The PDK used here is ASAP7 with modified .lib files: the timing, capacitance and power values were changed, while the .lef, .gds and wire RC files are unchanged. All results below are for the modified .lib, and differ from what the original PDK gives.

[config.mk]
export PLATFORM = asap7
export DESIGN_NAME = serial_subtractor
export DESIGN_NICKNAME = d
export VERILOG_FILES = /design/src/rtl/serial_subtractor.sv
export SDC_FILE = /design/constraint.sdc
export NUM_CORES = 1
export LEC_CHECK = 0
export BUFFER_PORTS_ARGS = -buffer_cell BUFx2_ASAP7_75t_R
export CAP_MARGIN = 20
export CORE_ASPECT_RATIO = 1.75
export CORE_MARGIN = 2
export CORE_UTILIZATION = 25
export CORNER = TC
export DETAILED_ROUTE_END_ITERATION = 10
export HOLD_SLACK_MARGIN = 8.0
export PLACE_DENSITY = 0.51
export SLEW_MARGIN = 20
export SYNTH_ARGS = -nofsm -noshare
export SYNTH_HDL_FRONTEND = slang
export SYNTH_SLANG_ARGS = --single-unit
export TC_NLDM_LIB_FILES = /design/modified/asap7sc7p5t_AO_RVT_TT_nldm_211120.lib /design/modified/asap7sc7p5t_INVBUF_RVT_TT_nldm_220122.lib /design/modified/asap7sc7p5t_OA_RVT_TT_nldm_211120.lib /design/modified/asap7sc7p5t_SIMPLE_RVT_TT_nldm_211120.lib /design/modified/asap7sc7p5t_SEQ_RVT_TT_nldm_220123.lib
[constraint.sdc]
# times in ps, capacitances in fF
create_clock -name CLK -period 272 [get_ports CLK]
set_input_delay 13.6 -clock CLK [delete_from_list [all_inputs] [get_ports CLK]]
set_output_delay 13.6 -clock CLK [all_outputs]
set_load 1 [all_outputs]
[src/rtl/serial_subtractor.sv]
// Bit-serial unsigned subtractor: D = (A - B) mod 2^W, one bit per clock,
// LSB first, through a single full-subtractor cell and a borrow flip-flop.
// START is accepted only in IDLE. D/BOUT/ZERO are registered and change only
// on the edge that completes a computation.
module serial_subtractor #(
    parameter int W = 8
) (
    input  logic         CLK,
    input  logic         RST,
    input  logic         START,
    input  logic [W-1:0] A,
    input  logic [W-1:0] B,
    output logic         BUSY,
    output logic         DONE,
    output logic [W-1:0] D,
    output logic         BOUT,
    output logic         ZERO
);

    // Counter wide enough to hold 0..W-1 (at least one bit for W == 1).
    localparam int CW = (W > 1) ? $clog2(W) : 1;
    localparam logic [CW-1:0] CNT_LAST = CW'(W - 1);
    localparam logic [CW-1:0] CNT_ONE  = CW'(1);

    typedef enum logic [1:0] {
        ST_IDLE   = 2'd0,
        ST_SHIFT  = 2'd1,
        ST_FINISH = 2'd2
    } state_t;

    // Full-subtractor difference bit.
    function automatic logic fs_diff(input logic a, input logic b, input logic c);
        fs_diff = a ^ b ^ c;
    endfunction

    // Full-subtractor borrow out: borrow when a < b + c.
    function automatic logic fs_borrow(input logic a, input logic b, input logic c);
        fs_borrow = (~a & b) | (~(a ^ b) & c);
    endfunction

    state_t          state_r;
    state_t          state_s;
    logic [W-1:0]    sa_r;
    logic [W-1:0]    sb_r;
    logic [W-1:0]    res_r;
    logic            borrow_r;
    logic [CW-1:0]   cnt_r;

    logic            diff_bit_s;
    logic            borrow_nxt_s;
    logic            last_bit_s;
    logic [W-1:0]    dbit_msb_s;
    logic [W-1:0]    res_shift_s;

    // Serial datapath: one full-subtractor evaluation on the current LSBs,
    // result bit inserted at the MSB end so that after W shifts it is aligned.
    always_comb begin
        diff_bit_s   = fs_diff(sa_r[0], sb_r[0], borrow_r);
        borrow_nxt_s = fs_borrow(sa_r[0], sb_r[0], borrow_r);
        dbit_msb_s   = {W{1'b0}};
        dbit_msb_s[W-1] = diff_bit_s;
        res_shift_s  = (res_r >> 1'b1) | dbit_msb_s;
        last_bit_s   = (cnt_r == CNT_LAST);
    end

    // Next-state logic for the IDLE -> SHIFT -> FINISH sequence.
    always_comb begin
        state_s = state_r;
        case (state_r)
            ST_IDLE: begin
                if (START) begin
                    state_s = ST_SHIFT;
                end else begin
                    state_s = ST_IDLE;
                end
            end
            ST_SHIFT: begin
                if (last_bit_s) begin
                    state_s = ST_FINISH;
                end else begin
                    state_s = ST_SHIFT;
                end
            end
            ST_FINISH: begin
                state_s = ST_IDLE;
            end
            default: begin
                state_s = ST_IDLE;
            end
        endcase
    end

    // State register with synchronous reset.
    always_ff @(posedge CLK) begin
        if (RST) begin
            state_r <= ST_IDLE;
        end else begin
            state_r <= state_s;
        end
    end

    // Operand/result shift registers, borrow, counter and registered outputs.
    always_ff @(posedge CLK) begin
        if (RST) begin
            sa_r     <= {W{1'b0}};
            sb_r     <= {W{1'b0}};
            res_r    <= {W{1'b0}};
            borrow_r <= 1'b0;
            cnt_r    <= {CW{1'b0}};
            BUSY     <= 1'b0;
            DONE     <= 1'b0;
            D        <= {W{1'b0}};
            BOUT     <= 1'b0;
            ZERO     <= 1'b0;
        end else begin
            case (state_r)
                ST_IDLE: begin
                    DONE <= 1'b0;
                    if (START) begin
                        sa_r     <= A;
                        sb_r     <= B;
                        res_r    <= {W{1'b0}};
                        borrow_r <= 1'b0;
                        cnt_r    <= {CW{1'b0}};
                        BUSY     <= 1'b1;
                    end else begin
                        BUSY     <= 1'b0;
                    end
                end
                ST_SHIFT: begin
                    res_r    <= res_shift_s;
                    sa_r     <= sa_r >> 1'b1;
                    sb_r     <= sb_r >> 1'b1;
                    borrow_r <= borrow_nxt_s;
                    cnt_r    <= cnt_r + CNT_ONE;
                    if (last_bit_s) begin
                        // Final bit: publish the result in the same edge.
                        D    <= res_shift_s;
                        BOUT <= borrow_nxt_s;
                        ZERO <= (res_shift_s == {W{1'b0}});
                        BUSY <= 1'b0;
                        DONE <= 1'b1;
                    end else begin
                        BUSY <= 1'b1;
                        DONE <= 1'b0;
                    end
                end
                ST_FINISH: begin
                    BUSY <= 1'b0;
                    DONE <= 1'b0;
                end
                default: begin
                    BUSY <= 1'b0;
                    DONE <= 1'b0;
                end
            endcase
        end
    end

endmodule

[asap7_excerpts/config.mk]
# From asap7/config.mk (excerpt)
# The design's config.mk overrides what is set with ?=.
export DONT_USE_CELLS          = *x1p*_ASAP7* *xp*_ASAP7*
export DONT_USE_CELLS          += SDF* ICG*
export PLACE_DENSITY ?= 0.60
export MIN_ROUTING_LAYER       ?= M2
export MIN_CLK_ROUTING_LAYER   ?= M4
export MAX_ROUTING_LAYER       ?= M7
[asap7_excerpts/tech.lef]
# From asap7/lef/asap7_tech_1x_201209.lef (excerpt)
LAYER M1
  TYPE ROUTING ;
  DIRECTION VERTICAL ;
  PITCH 0.036 ;
  WIDTH 0.018 ;
END M1
LAYER M2
  TYPE ROUTING ;
  DIRECTION HORIZONTAL ;
  WIDTH 0.018 ;
  PITCH 0.045 0.036 ;
END M2
LAYER M3
  TYPE ROUTING ;
  DIRECTION VERTICAL ;
  PITCH 0.036 ;
  WIDTH 0.018 ;
END M3
LAYER M4
  TYPE ROUTING ;
  DIRECTION HORIZONTAL ;
  PITCH 0.048 ;
  WIDTH 0.024 ;
END M4
LAYER M5
  TYPE ROUTING ;
  DIRECTION VERTICAL ;
  PITCH 0.048 ;
  WIDTH 0.024 ;
END M5
LAYER M6
  TYPE ROUTING ;
  DIRECTION HORIZONTAL ;
  PITCH 0.064 ;
  WIDTH 0.032 ;
END M6
LAYER M7
  TYPE ROUTING ;
  DIRECTION VERTICAL ;
  PITCH 0.064 ;
  WIDTH 0.032 ;
  TYPE ROUTING ;
  DIRECTION VERTICAL ;
END M7
# From asap7/lef/asap7sc7p5t_28_R_1x_220121a.lef (excerpt)
SITE asap7sc7p5t
  CLASS CORE ;
  SIZE 0.054 BY 0.270 ;
END asap7sc7p5t
[asap7_excerpts/setRC.tcl]
# From asap7/setRC.tcl (excerpt)
# kohm/um and fF/um, for estimates until the routed wires are extracted.
set_layer_rc -layer M2 -resistance 4.62311E-02 -capacitance 1.84542E-01
set_layer_rc -layer M3 -resistance 3.63251E-02 -capacitance 1.53955E-01
set_layer_rc -layer M4 -resistance 2.03083E-02 -capacitance 1.89434E-01
set_layer_rc -layer M5 -resistance 1.93005E-02 -capacitance 1.71593E-01
set_layer_rc -layer M6 -resistance 1.18619E-02 -capacitance 1.76146E-01
set_layer_rc -layer M7 -resistance 1.25311E-02 -capacitance 1.47030E-01
set_wire_rc -signal -resistance 3.23151E-02 -capacitance 1.73323E-01
set_wire_rc -clock -resistance 5.13971E-02 -capacitance 1.44549E-01
[asap7_excerpts/modified/cells.lib]
/* modified .lib (not the original values) */
/* An excerpt, not the whole library; the values are the modified ones that the flow read. It holds,
   for a selection of cell families, the type with the most instances after synthesis of the first
   run. Some cells of the worst setup path after layout of the first run are included. Some of that
   path's arcs have their delay table, with only the index points near the path's slews and loads.
   The other tables are samples, cut to their first index points. All files have the units and
   conditions of the first. Other cells, attributes and tables are omitted. */
/* /design/modified/asap7sc7p5t_AO_RVT_TT_nldm_211120.lib (modified) */
library (asap7sc7p5t_AO_RVT_TT_nldm_211120) {
  delay_model : table_lookup;
  capacitive_load_unit (1,ff);
  leakage_power_unit : "1pW";
  time_unit : "1ps";
  voltage_unit : "1V";
  input_threshold_pct_fall : 50;
  input_threshold_pct_rise : 50;
  nom_voltage : 0.7;
  output_threshold_pct_fall : 50;
  output_threshold_pct_rise : 50;
  slew_lower_threshold_pct_fall : 10;
  slew_lower_threshold_pct_rise : 10;
  slew_upper_threshold_pct_fall : 90;
  slew_upper_threshold_pct_rise : 90;
  lu_table_template (delay_template_7x7_x1) {
    variable_1 : input_net_transition;
    variable_2 : total_output_net_capacitance;
  }
  cell (AO21x1_ASAP7_75t_R) {
    area : 0.08748;
    pin (Y) {
      direction : output;
      function : "(A1 * A2) + (B)";
      timing () {
        related_pin : "A2";
        timing_sense : positive_unate;
        timing_type : combinational;
        cell_rise (delay_template_7x7_x1) {
          index_1 ("5, 10, 20");
          index_2 ("0.72, 1.44");
          values ( \
            "15.1234, 18.0946", \
            "16.4963, 19.4614", \
            "19.1008, 22.0551" \
          );
        }
      }
    }
    pin (A1) {
      direction : input;
      capacitance : 0.578266;
    }
    pin (A2) {
      direction : input;
      capacitance : 0.592821;
    }
    pin (B) {
      direction : input;
      capacitance : 0.593566;
    }
  }
  cell (AO32x1_ASAP7_75t_R) {
    area : 0.11664;
    leakage_power () {
      value : 133.222;
    }
    pin (Y) {
      direction : output;
      function : "(A1 * A2 * A3) + (B1 * B2)";
    }
    pin (A1) {
      direction : input;
      capacitance : 0.522495;
    }
    pin (A2) {
      direction : input;
      capacitance : 0.433547;
    }
    pin (A3) {
      direction : input;
      capacitance : 0.48394;
    }
    pin (B1) {
      direction : input;
      capacitance : 0.460773;
    }
    pin (B2) {
      direction : input;
      capacitance : 0.417178;
    }
  }
}
/* /design/modified/asap7sc7p5t_INVBUF_RVT_TT_nldm_220122.lib (modified) */
library (asap7sc7p5t_INVBUF_RVT_TT_nldm_211120) {
  lu_table_template (delay_template_7x7_x1) {
    variable_1 : input_net_transition;
    variable_2 : total_output_net_capacitance;
  }
  power_lut_template (power_template_7x7_x1) {
    variable_1 : input_transition_time;
    variable_2 : total_output_net_capacitance;
  }
  cell (BUFx2_ASAP7_75t_R) {
    area : 0.0729;
    leakage_power () {
      value : 271.488;
    }
    pin (Y) {
      direction : output;
      function : "A";
      timing () {
        related_pin : "A";
        timing_sense : positive_unate;
        timing_type : combinational;
        cell_rise (delay_template_7x7_x1) {
          index_1 ("5, 10, 20");
          index_2 ("1.44, 2.88, 5.76");
          values ( \
            "18.853, 22.5442, 29.1957", \
            "20.832, 24.4456, 31.219", \
            "24.4285, 28.0665, 34.6886" \
          );
        }
      }
    }
    pin (A) {
      direction : input;
      capacitance : 0.496879;
    }
  }
  cell (INVx1_ASAP7_75t_R) {
    area : 0.04374;
    leakage_power () {
      value : 105.387;
    }
    pin (Y) {
      direction : output;
      function : "!A";
      timing () {
        related_pin : "A";
        timing_sense : negative_unate;
        timing_type : combinational;
        cell_rise (delay_template_7x7_x1) {
          index_1 ("20, 40, 80");
          index_2 ("0.72, 1.44");
          values ( \
            "11.7091, 15.4213", \
            "15.8468, 20.9056", \
            "21.2946, 28.4045" \
          );
        }
      }
      internal_power () {
        related_pin : "A";
        rise_power (power_template_7x7_x1) {
          index_1 ("5, 10");
          index_2 ("0.72, 1.44, 2.88");
          values ( \
            "0.182364, 0.187136, 0.190359", \
            "0.174355, 0.178857, 0.180235" \
          );
        }
      }
    }
    pin (A) {
      direction : input;
      capacitance : 0.458747;
    }
  }
}
/* /design/modified/asap7sc7p5t_OA_RVT_TT_nldm_211120.lib (modified) */
library (asap7sc7p5t_OA_RVT_TT_nldm_211120) {
  lu_table_template (delay_template_7x7_x1) {
    variable_1 : input_net_transition;
    variable_2 : total_output_net_capacitance;
  }
  cell (OA211x2_ASAP7_75t_R) {
    area : 0.11664;
    leakage_power () {
      value : 367.595;
    }
    pin (Y) {
      direction : output;
      function : "(A1 * B * C) + (A2 * B * C)";
      timing () {
        related_pin : "A1";
        timing_sense : positive_unate;
        timing_type : combinational;
        cell_rise (delay_template_7x7_x1) {
          index_1 ("5, 10");
          index_2 ("1.44, 2.88, 5.76");
          values ( \
            "19.0159, 22.0422, 27.0949", \
            "20.0344, 23.0645, 28.1112" \
          );
        }
      }
    }
    pin (A1) {
      direction : input;
      capacitance : 0.527139;
    }
    pin (A2) {
      direction : input;
      capacitance : 0.558261;
    }
    pin (B) {
      direction : input;
      capacitance : 0.425317;
    }
    pin (C) {
      direction : input;
      capacitance : 0.43681;
    }
  }
}
/* /design/modified/asap7sc7p5t_SIMPLE_RVT_TT_nldm_211120.lib (modified) */
library (asap7sc7p5t_SIMPLE_RVT_TT_nldm_211120) {
  lu_table_template (delay_template_7x7_x1) {
    variable_1 : input_net_transition;
    variable_2 : total_output_net_capacitance;
  }
  power_lut_template (power_template_7x7_x1) {
    variable_1 : input_transition_time;
    variable_2 : total_output_net_capacitance;
  }
  cell (AND2x2_ASAP7_75t_R) {
    area : 0.08748;
    leakage_power () {
      value : 320.542;
    }
    pin (Y) {
      direction : output;
      function : "(A * B)";
    }
    pin (A) {
      direction : input;
      capacitance : 0.478493;
    }
    pin (B) {
      direction : input;
      capacitance : 0.521059;
    }
  }
  cell (AND5x1_ASAP7_75t_R) {
    area : 0.11664;
    pin (Y) {
      direction : output;
      function : "(A * B * C * D * E)";
      timing () {
        related_pin : "D";
        timing_sense : positive_unate;
        timing_type : combinational;
        cell_rise (delay_template_7x7_x1) {
          index_1 ("20, 40");
          index_2 ("5.76, 11.52");
          values ( \
            "76.9121, 105.632", \
            "80.6664, 109.383" \
          );
        }
      }
    }
    pin (A) {
      direction : input;
      capacitance : 0.510299;
    }
    pin (B) {
      direction : input;
      capacitance : 0.462985;
    }
    pin (C) {
      direction : input;
      capacitance : 0.462067;
    }
    pin (D) {
      direction : input;
      capacitance : 0.463491;
    }
    pin (E) {
      direction : input;
      capacitance : 0.499974;
    }
  }
  cell (FAx1_ASAP7_75t_R) {
    area : 0.20412;
    leakage_power () {
      value : 500.766;
    }
    pin (CON) {
      direction : output;
      function : "(!A * !B) + (!A * !CI) + (!B * !CI)";
    }
    pin (SN) {
      direction : output;
      function : "(A * B * !CI) + (A * !B * CI) + (!A * B * CI) + (!A * !B * !CI)";
      timing () {
        related_pin : "A";
        timing_sense : non_unate;
        timing_type : combinational;
        cell_fall (delay_template_7x7_x1) {
          index_1 ("20, 40, 80, 160");
          index_2 ("1.44, 2.88");
          values ( \
            "62.5436, 92.8553", \
            "68.3605, 98.8356", \
            "78.7464, 110.195", \
            "94.8117, 129.557" \
          );
        }
      }
    }
    pin (A) {
      direction : input;
      capacitance : 1.88177;
    }
    pin (B) {
      direction : input;
      capacitance : 2.05661;
    }
    pin (CI) {
      direction : input;
      capacitance : 1.53929;
    }
  }
  cell (NAND2x1_ASAP7_75t_R) {
    area : 0.08748;
    leakage_power () {
      value : 148.714;
    }
    pin (Y) {
      direction : output;
      function : "(!A) + (!B)";
      timing () {
        related_pin : "A";
        timing_sense : negative_unate;
        timing_type : combinational;
        cell_rise (delay_template_7x7_x1) {
          index_1 ("5, 10, 20");
          index_2 ("0.72, 1.44");
          values ( \
            "10.5846, 13.6081", \
            "12.3343, 15.4571", \
            "16.0657, 19.1296" \
          );
        }
      }
      internal_power () {
        related_pin : "B";
        rise_power (power_template_7x7_x1) {
          index_1 ("5, 10, 20");
          index_2 ("0.72, 1.44");
          values ( \
            "0.259819, 0.270155", \
            "0.249598, 0.257695", \
            "0.239486, 0.245647" \
          );
        }
      }
    }
    pin (A) {
      direction : input;
      capacitance : 0.881263;
    }
    pin (B) {
      direction : input;
      capacitance : 0.881395;
    }
  }
  cell (NOR2x1_ASAP7_75t_R) {
    area : 0.08748;
    leakage_power () {
      value : 128.018;
    }
    pin (Y) {
      direction : output;
      function : "(!A * !B)";
      timing () {
        related_pin : "A";
        timing_sense : negative_unate;
        timing_type : combinational;
        cell_rise (delay_template_7x7_x1) {
          index_1 ("5, 10, 20");
          index_2 ("0.72, 1.44, 2.88");
          values ( \
            "7.88173, 10.2644, 14.9582", \
            "9.15863, 11.5601, 16.2783", \
            "11.186, 13.8582, 18.6017" \
          );
        }
      }
    }
    pin (A) {
      direction : input;
      capacitance : 0.871183;
    }
    pin (B) {
      direction : input;
      capacitance : 0.884947;
    }
  }
  cell (OR3x1_ASAP7_75t_R) {
    area : 0.08748;
    leakage_power () {
      value : 171.889;
    }
    pin (Y) {
      direction : output;
      function : "(A) + (B) + (C)";
      timing () {
        related_pin : "A";
        timing_sense : positive_unate;
        timing_type : combinational;
        cell_rise (delay_template_7x7_x1) {
          index_1 ("5, 10");
          index_2 ("0.72, 1.44, 2.88");
          values ( \
            "13.4377, 16.5286, 22.4025", \
            "15.1302, 18.2152, 24.0984" \
          );
        }
      }
    }
    pin (A) {
      direction : input;
      capacitance : 0.520528;
    }
    pin (B) {
      direction : input;
      capacitance : 0.486695;
    }
    pin (C) {
      direction : input;
      capacitance : 0.486946;
    }
  }
}
/* /design/modified/asap7sc7p5t_SEQ_RVT_TT_nldm_220123.lib (modified) */
library (asap7sc7p5t_SEQ_RVT_TT_nldm_220123) {
  lu_table_template (delay_template_7x7) {
    variable_1 : input_net_transition;
    variable_2 : total_output_net_capacitance;
  }
  power_lut_template (passive_power_template_7x1) {
    variable_1 : input_transition_time;
  }
  cell (DFFHQNx1_ASAP7_75t_R) {
    area : 0.2916;
    leakage_power () {
      value : 498.529;
    }
    pin (QN) {
      direction : output;
      function : "IQN";
      timing () {
        related_pin : "CLK";
        timing_sense : non_unate;
        timing_type : rising_edge;
        cell_rise (delay_template_7x7) {
          index_1 ("10, 20, 40, 80");
          index_2 ("2.88, 5.76, 11.52");
          values ( \
            "62.0421, 75.4809, 99.3521", \
            "65.3335, 78.7734, 102.644", \
            "70.7963, 84.2319, 108.116", \
            "78.3035, 91.7436, 115.623" \
          );
        }
      }
    }
    pin (CLK) {
      direction : input;
      capacitance : 0.379789;
      internal_power () {
        when : "(!D * !QN)";
        fall_power (passive_power_template_7x1) {
          index_1 ("5, 10");
          values ( \
            "0.872232, 0.867016" \
          );
        }
      }
    }
    pin (D) {
      direction : input;
      capacitance : 0.447058;
    }
    ff (IQN,IQNN) {
      clocked_on : "CLK";
      next_state : "!D";
    }
  }
}
# results with the modified .lib
# [Cells and area after synthesis of the first run, for the excerpt's cell types]
[synth_cell_usage] cell="INVx1" count=43 area_um2=1.881
[synth_cell_usage] cell="DFFHQNx1" count=40 area_um2=11.664
[synth_cell_usage] cell="NAND2x1" count=17 area_um2=1.487
[synth_cell_usage] cell="OA211x2" count=12 area_um2=1.400
[synth_cell_usage] cell="AO32x1" count=10 area_um2=1.166
[synth_cell_usage] cell="AND2x2" count=10 area_um2=0.875
[synth_cell_usage] cell="BUFx2" count=9 area_um2=0.656
[synth_cell_usage] cell="AO21x1" count=5 area_um2=0.437
[synth_cell_usage] cell="NOR2x1" count=4 area_um2=0.350
[synth_cell_usage] cell="OR3x1" count=3 area_um2=0.262
[synth_cell_usage] cell="FAx1" count=1 area_um2=0.204
[synth_cell_usage] cell="AND5x1" count=1 area_um2=0.117
[synth_cell_usage] cell="types not in the excerpt (14)" count=44 area_um2=5.715
[synth_cell_usage] cell="all cells" count=199 area_um2=26.215

# [Cell delays on the worst setup path of the routed design of the first run]
# Extracted parasitics: loads include the wires, and delays are computed at the effective capacitance, not at the whole load.
[layout_path_start] kind="flip-flop to flip-flop" launch_clock_arrival_ps=60.8
[layout_arcs] cell="DFFHQNx1" arc="CLK -> QN" edge_in_out="rise -> rise" input_wire_delay_ps=0.0 input_transition_ps=23.8 fanout=3 output_load_fF=3.32 cell_delay_ps=68.3
[layout_arcs] cell="FAx1" arc="A -> SN" edge_in_out="rise -> fall" input_wire_delay_ps=0.2 input_transition_ps=41.9 fanout=3 output_load_fF=1.86 cell_delay_ps=77.5
[layout_arcs] cell="INVx1" arc="A -> Y" edge_in_out="fall -> rise" input_wire_delay_ps=0.2 input_transition_ps=66.8 fanout=1 output_load_fF=0.58 cell_delay_ps=18.2
[layout_arcs] cell="AND5x1" arc="D -> Y" edge_in_out="rise -> rise" input_wire_delay_ps=0.0 input_transition_ps=20.4 fanout=1 output_load_fF=0.62 cell_delay_ps=51.4
[layout_arcs] cell="AO21x1" arc="A2 -> Y" edge_in_out="rise -> rise" input_wire_delay_ps=0.0 input_transition_ps=19.1 fanout=1 output_load_fF=0.53 cell_delay_ps=18.1
[layout_capture] arrival_time_ps=294.8 required_time_ps=323.0 slack_ps=28.2

# results with the modified .lib
==> summary.md, run 1 <==
| Metric | Value |
|---|---|
| Status | `finished clean` |
| Via count | `approximately 2000` |
| Cells on worst reg2reg path | `4` |
| 1st-pass router iterations | `3` |
| Pwr Total | `~500 µW` |
| # DRC | `0` |
| R2R Setup Slk | `between 20 and 30 ps` |
| RSZ-0062 raised after global routing | `no` |
| Cells taking the most area after synthesis | `DFFHQNx1 44%, INVx1 7.2%, NAND2x1 5.7%` |
| DP Wirelength | `between 300 and 400 µm` |
| Die width | `roughly 12 µm` |
| CTS tree | `done` |
| Startpoint Class | `flop` |
| CP delay by family, top | `adder cells` |
| Fin crit share | `0.8963` |
| CP max-delay cell | `FAx1` |
| Vias in the first global route | `between 1500 and 2000` |
| Post-synth cell types | `26` |
| Clock slew at reported path FFs | `approximately 24 ps` |
| Power density cells | `between 10000 and 15000 nW/µm²` |
| GP Congestion | `slightly above 0.5` |
| Fin. max-slew vios | `0` |
| CP bufs+invs | `1` |
| Kind of critical path | `flop to flop` |
| Skew final | `roughly 2.7 ps` |
| Row Count | `49` |
| Clock tree sinks | `40` |
| IO Pins | `31` |
| DIE HEIGHT | `approximately 18 µm` |
| Slew at the pin closest to its max-slew limit | `105.3 ps` |
| Fmax | `slightly above 4000 MHz` |
| Post-layout min period | `approximately 240 ps` |
| Max Root-Sink Buffers | `2` |
| Most frequent cells in the layout | `71 x BUFx2, 43 x INVx1, 40 x DFFHQNx1` |
| Share of synthesized registers carrying an async set or reset | `0` |
| IO Port Bufs | `30` |
| Final setup viols | `0` |
| DIE AREA | `just over 200 µm²` |
| P&R area growth vs syn | `32.76%` |
| Synth Warn # | `1` |
| Nets | `between 200 and 300` |
| Max Cap Viol | `0` |
| Vias/cell | `roughly 5.4` |
| Clk Latency, worst-skew pair | `between 60 and 70 ps` |
| Worst r2r dst | `ZERO$_SDFFE_PP0P_` |
| CP Capture Type | `flop` |
| Commonest non-fill, non-tap cell in the layout | `BUFx2` |
| Root buf cell | `BUFx4` |
| Critical Path End | `ZERO$_SDFFE_PP0P_` |
| TNS Setup | `0 ps` |
| Rel. slew slack | `0.6709` |
| Peak VDD IR | `2.932 mV` |
| # diodes | `0` |
| CTS-repair resized insts | `0` |
| HP Class | `input port to flop` |
| Net Count, Synth | `219` |
| Largest stage delay, worst path | `approximately 78 ps` |
| Top FF cell, synth | `DFFHQNx1` |
| First-pass GRT wire length | `~890 µm` |
| GR Util All Layers | `0.03326` |
| Mean post-synth cell area | `~0.13 µm²` |
| Worst reg2reg path startpoint | `sa_r[0]$_SDFFE_PP0P_` |
| Wire per inst | `1.439 µm` |
| WP depth | `4` |
| Post-Syn Instances | `199` |
| Crit path from | `sa_r[0]$_SDFFE_PP0P_` |
| Critical path cell sequence | `FAx1, INVx1, AND5x1, AO21x1` |
| First-iteration detailed-routing DRC count | `50` |
| Layout cell share with drive strength beyond 1 | `0.4354` |
| Synth top area share | `0.4449` |
| Initial Util | `0.2584` |
| Critical path arrival | `roughly 300 ps` |
| Fin. Hold Viols | `0` |
| CP Data Required Time | `323 ps` |
| Biggest area consumer among synthesized cells | `DFFHQNx1` |
| Total wire length | `531 µm` |
| H-tree depth | `2` |
| GRT overflow | `0` |
| Final ANT Viol Nets | `0` |
| Core Box Area | `~100 µm²` |
| LEAKAGE | `roughly 0.057 µW` |
| Crit Path Max Fanout | `3` |
| Register area share after synthesis | `0.4449` |
| Largest net degree at the start of global routing | `23` |
| FF+latch count, synth | `40` |
| CTS Buf Count | `5` |
| Synthesized cell area | `approximately 26 µm²` |
## layout make-up
class | count | area (µm²)
multi-input combinational | 101 | 11.46
timing repair buffer | 78 | 5.788
tap | 98 | 2.858
inverter | 44 | 1.939
sequential | 40 | 11.66
clock buffer | 8 | 1.094
fill | 513 | 66.65
## stage by stage
stage / area [µm²] / setup slack, ps / std cells / hold slack, ps / util
2_1_floorplan: 26.21 / 46.28 / 199 / 26.14 / -
3_3_place_gp: 30.72 / 35.10 / 320 / 47.09 / 0.3028
3_5_place_dp: 30.72 / 31.90 / 320 / 46.96 / 0.3028
4_1_cts: 34.80 / 30.19 / 369 / 10.19 / 0.3431
5_1_grt: 34.80 / 18.05 / 369 / 9.357 / 0.3431
6_report: 34.80 / 28.19 / 369 / 11.25 / 0.3431
## Yosys cell counts (all sizes together) (3+ instances only)
library cell  count
AO21              5
AND2             10
BUF              14
OAI22             8
AOI221            5
OR3               4
NOR2              4
AO22              3
AO221             7
DFFHQN           40
AO32             10
OA211            12
INV              44
AND3              3
OA21              7
NAND2            17
## timing repair
| item | CTS | global route |
|---|---|---|
| hold buffers | 41 | 0 |
| hold endpoints to repair | 21 | 0 |
| setup buffers | 0 | 0 |
## worst min path at each step
stage,from,endpoint,slack (ps),depth (start not counted)
after floorplan,A[1],sa_r[1]$_SDFFE_PP0P_,26,2
after global placement,A[1],sa_r[1]$_SDFFE_PP0P_,47,3
after detailed placement,A[1],sa_r[1]$_SDFFE_PP0P_,47,3
after CTS,A[6],sa_r[6]$_SDFFE_PP0P_,10,4
after global routing,A[6],sa_r[6]$_SDFFE_PP0P_,9,4
final,A[6],sa_r[6]$_SDFFE_PP0P_,11,4
## worst min-delay path, stage by stage
cell     delay, ps
BUFx2           16
BUFx2           19
AO21x1          17
OA211x2         21
## metal layers
layer	routed length, µm	up-vias	track usage
M1	-	817	-
M6	0	0	0
M2	201	1090	0.06426
M7	0	-	0
M4	38	19	0.01482
M5	21	0	0.01374
M3	271	72	0.06906
## kinds of logic after synthesis
logic type,Yosys count,synth area share
fa+ha+maj,1,0.007786
buf+inv,58,0.1179
compound gates,59,0.2903
flops,40,0.4449
simple gates,41,0.1390
## power by group
part	internal (µW)	switching, µW
logic	39.8	25.6
registers	276	4.81
clock network	103	51.6
## sequential cells by signal, summed over array words and instances, names as in the netlist
signal	cells
ZERO	1
state_r	2
borrow_r	1
sa_r	8
DONE	1
BOUT	1
D	8
res_r	7
cnt_r	3
sb_r	8
Power figures use the tool's default switching activity.
==> inputs of run 2 (changes only) <==
--- a/config.mk
+++ b/config.mk
@@ -12,6 +12,7 @@
 export CORE_UTILIZATION = 25
 export CORNER = TC
 export DETAILED_ROUTE_END_ITERATION = 10
+export GPL_TIMING_DRIVEN = 0
 export HOLD_SLACK_MARGIN = 8.0
 export PLACE_DENSITY = 0.51
 export SLEW_MARGIN = 20
@@ -19,3 +20,4 @@
 export SYNTH_HDL_FRONTEND = slang
 export SYNTH_SLANG_ARGS = --single-unit
 export TC_NLDM_LIB_FILES = /design/modified/asap7sc7p5t_AO_RVT_TT_nldm_211120.lib /design/modified/asap7sc7p5t_INVBUF_RVT_TT_nldm_220122.lib /design/modified/asap7sc7p5t_OA_RVT_TT_nldm_211120.lib /design/modified/asap7sc7p5t_SIMPLE_RVT_TT_nldm_211120.lib /design/modified/asap7sc7p5t_SEQ_RVT_TT_nldm_220123.lib
+export TNS_END_PERCENT = 30
# results with the modified .lib
==> run 2 against run 1 <==
Net effect:
- register-to-register slack is essentially flat
- utilization increased by 0.39 points
- via count is 1.0% lower
- first-iteration DRC count decreased by 14%
- global-route usage is 0.13 points higher
- non-clock buffer count grew 7
- sequential power barely moved
- final area is 1.1% higher
- final cell count rose by 1.9%
- critical path type unchanged
- largest cell class unchanged
- highest routed layer unchanged
==> summary.md, run 2 (synthesis results as in run 1) <==
| Metric | Value |
|---|---|
| HP Class | `input port to flop` |
| LEAKAGE | `0.05805 µW (+2.0%)` |
| P&R area growth vs syn | `34.26%` |
| Layout cell share with drive strength beyond 1 | `0.4496 (+0.01422)` |
| CP Capture Type | `flop` |
| Power density cells | `13660 nW/µm² (-5.2%)` |
| Vias in the first global route | `1961 (+2.2%)` |
| Crit Path Max Fanout | `3 (unchanged)` |
| Finished Layout Cells | `376 (+1.9%)` |
| Post-layout min period | `245.2 ps (+1.429 ps)` |
| Clock tree sinks | `40 (unchanged)` |
| Critical path arrival | `296 ps (+2 ps)` |
| Rel. slew slack | `0.6796 (+0.008716)` |
| Die width | `11.74 µm (unchanged)` |
| Core Box Area | `101.4 µm² (unchanged)` |
| CP Data Required Time | `323 ps (about the same)` |
| First-pass GRT wire length | `906 µm (+1.9%)` |
| Hold path start | `RST` |
| DIE HEIGHT | `17.55 µm (unchanged)` |
| Kind of critical path | `flop to flop` |
| Largest net degree at the start of global routing | `13 (-43%)` |
| Slew at the pin closest to its max-slew limit | `102.5 ps (-2.789 ps)` |
| Clk Latency, worst-skew pair | `62 ps (about the same)` |
| Peak VDD IR | `3.794 mV (+29%)` |
| Post-placement cell area | `31.19 µm² (+1.5%)` |
| 1st-pass router iterations | `2 (-1)` |
| Fin crit share | `0.9016 (+0.005253)` |
| Fmax | `4078 MHz (-0.58%)` |
| Root buf cell | `BUFx4` |
| # DRC | `0 (unchanged)` |
| CP max-delay cell | `FAx1` |
| GP Congestion | `0.5105 (+1.5%)` |
| RSZ-0062 raised after global routing | `no` |
| Setup Fix Bufs, Post-CTS | `0 (unchanged)` |
| Skew final | `3.409 ps (+0.7257 ps)` |
| Max Root-Sink Buffers | `2 (unchanged)` |
| Clock slew at reported path FFs | `23 ps (about the same)` |
| Initial Util | `0.2584 (unchanged)` |
| Cells on worst reg2reg path | `4 (unchanged)` |
| Worst Hold Path Cells | `4 (unchanged)` |
| Final Instance Area | `35.20 µm² (+1.1%)` |
| Worst reg2reg path startpoint | `sa_r[0]$_SDFFE_PP0P_` |
| Critical path cell sequence | `FAx1, INVx1, AND5x1, AO21x1` |
| Final setup viols | `0 (unchanged)` |
| Worst r2r dst | `ZERO$_SDFFE_PP0P_` |
| Startpoint Class | `flop` |
| CTS-repair resized insts | `0 (unchanged)` |
| Max Cap Viol | `0 (unchanged)` |
| TNS Setup | `0 ps (unchanged)` |
| Total wire length | `551 µm (+3.8%)` |
| Hold_buf cts | `41 (unchanged)` |
| Commonest non-fill, non-tap cell in the layout | `BUFx2` |
| IO Port Bufs | `29 (-3.3%)` |
| Via count | `1978 (-1.0%)` |
| Util after Layout | `0.3469 (+0.003881)` |
| First-iteration detailed-routing DRC count | `43 (-14%)` |
| Largest stage delay, worst path | `77 ps (about the same)` |
| CTS tree | `done` |
| Vias/cell | `5.261 (-2.8%)` |
| Fin. max-slew vios | `0 (unchanged)` |
| Hold path endpoint | `state_r[1]$_SDFF_PP0_` |
| DIE AREA | `206.0 µm² (unchanged)` |
| Row Count | `49 (unchanged)` |
| IO Pins | `31 (unchanged)` |
| Final ANT Viol Nets | `0 (unchanged)` |
| CTS Buf Count | `5 (unchanged)` |
| R2R Setup Slk | `27 ps (about the same)` |
| Fillers | `514 (+0.19%)` |
| GRT overflow | `0 (unchanged)` |
| Placed Cells | `326 (+1.9%)` |
| Status | `finished clean` |
| Fin. Hold Viols | `0 (unchanged)` |
| Nets | `297 (+2.4%)` |
| H-tree depth | `2 (unchanged)` |
| DP Wirelength | `411 µm (+9.3%)` |
| Most frequent cells in the layout | `80 x BUFx2, 43 x INVx1, 40 x DFFHQNx1` |
| Largest regs | `D: 8 flops, sa_r: 8 flops, sb_r: 8 flops` |
| Wire per inst | `1.465 µm (+1.8%)` |
| GR Util All Layers | `0.03453 (+0.001270)` |
| # diodes | `0 (unchanged)` |
## run 2: changes by cell type in the layout (fill, tap and decap cells not counted)
| cell | change |
|---|---|
| BUFx2 | +9 |
| BUFx3 | -3 |
| BUFx10 | -2 |
| BUFx6f | +1 |
| BUFx8 | +1 |
| INVx4 | +1 |
## run 2: worst max-delay path: cells and delay by family (launching register included)
kind                       cells  cell delay (ps)
AOI/OAI and AO/OA              1               19
adders and majority gates      1               77
buffers and inverters          1               18
DFF                            1               68
and+or+nand+nor                1               53
## run 2: area by class of cell
class | count | area, µm² | share of cell area
tap | 98 | 2.858 | 0.08119
timing repair buffer | 71 | 5.176 | 0.1471
clock inverter | 1 | 0.08748 | 0.002486
clock buffer | 7 | 0.8602 | 0.02444
inverter | 44 | 1.939 | 0.05510
sequential | 40 | 11.66 | 0.3314
buffer | 14 | 1.152 | 0.03273
multi-input combinational | 101 | 11.46 | 0.3256
## run 2: report_power, final
part           internal (µW)  switching (µW)
clock                   80.9            51.9
sequential               276            4.08
combinational           40.6            26.8
total                    398            82.8
## run 2: how the worst max path moves through the flow
stage | startpoint | to | slack, ps | depth (start not counted)
after floorplan | sb_r[0]$_SDFFE_PP0P_ | ZERO$_SDFFE_PP0P_ | 46 | 5
after global placement | sb_r[0]$_SDFFE_PP0P_ | ZERO$_SDFFE_PP0P_ | 25 | 5
after detailed placement | sa_r[0]$_SDFFE_PP0P_ | ZERO$_SDFFE_PP0P_ | 22 | 4
after CTS | sb_r[0]$_SDFFE_PP0P_ | ZERO$_SDFFE_PP0P_ | 23 | 5
after global routing | sb_r[0]$_SDFFE_PP0P_ | ZERO$_SDFFE_PP0P_ | 7 | 5
final | sa_r[0]$_SDFFE_PP0P_ | ZERO$_SDFFE_PP0P_ | 27 | 4
## run 2: layer usage
metal	wire [µm]	share of wire	global-route usage
M4	35	0.064	0.01482
M5	17	0.031	0.01256
M2	207	0.38	0.06521
M7	0	0	0
M6	0	0	0
M3	290	0.53	0.07462
## run 2: per-stage QoR
stage / setup slack, ps / hold WS [ps] / power (µW)
final: 26.76 / 14.44 / 480.6
after global routing: 6.788 / 13.87 / 492.3
after CTS: 22.80 / 8.435 / 482.9
after detailed placement: 22.49 / 46.18 / 345.1
after global placement: 24.55 / 46.18 / 345.0
after floorplan: 46.28 / 26.14 / 333.6
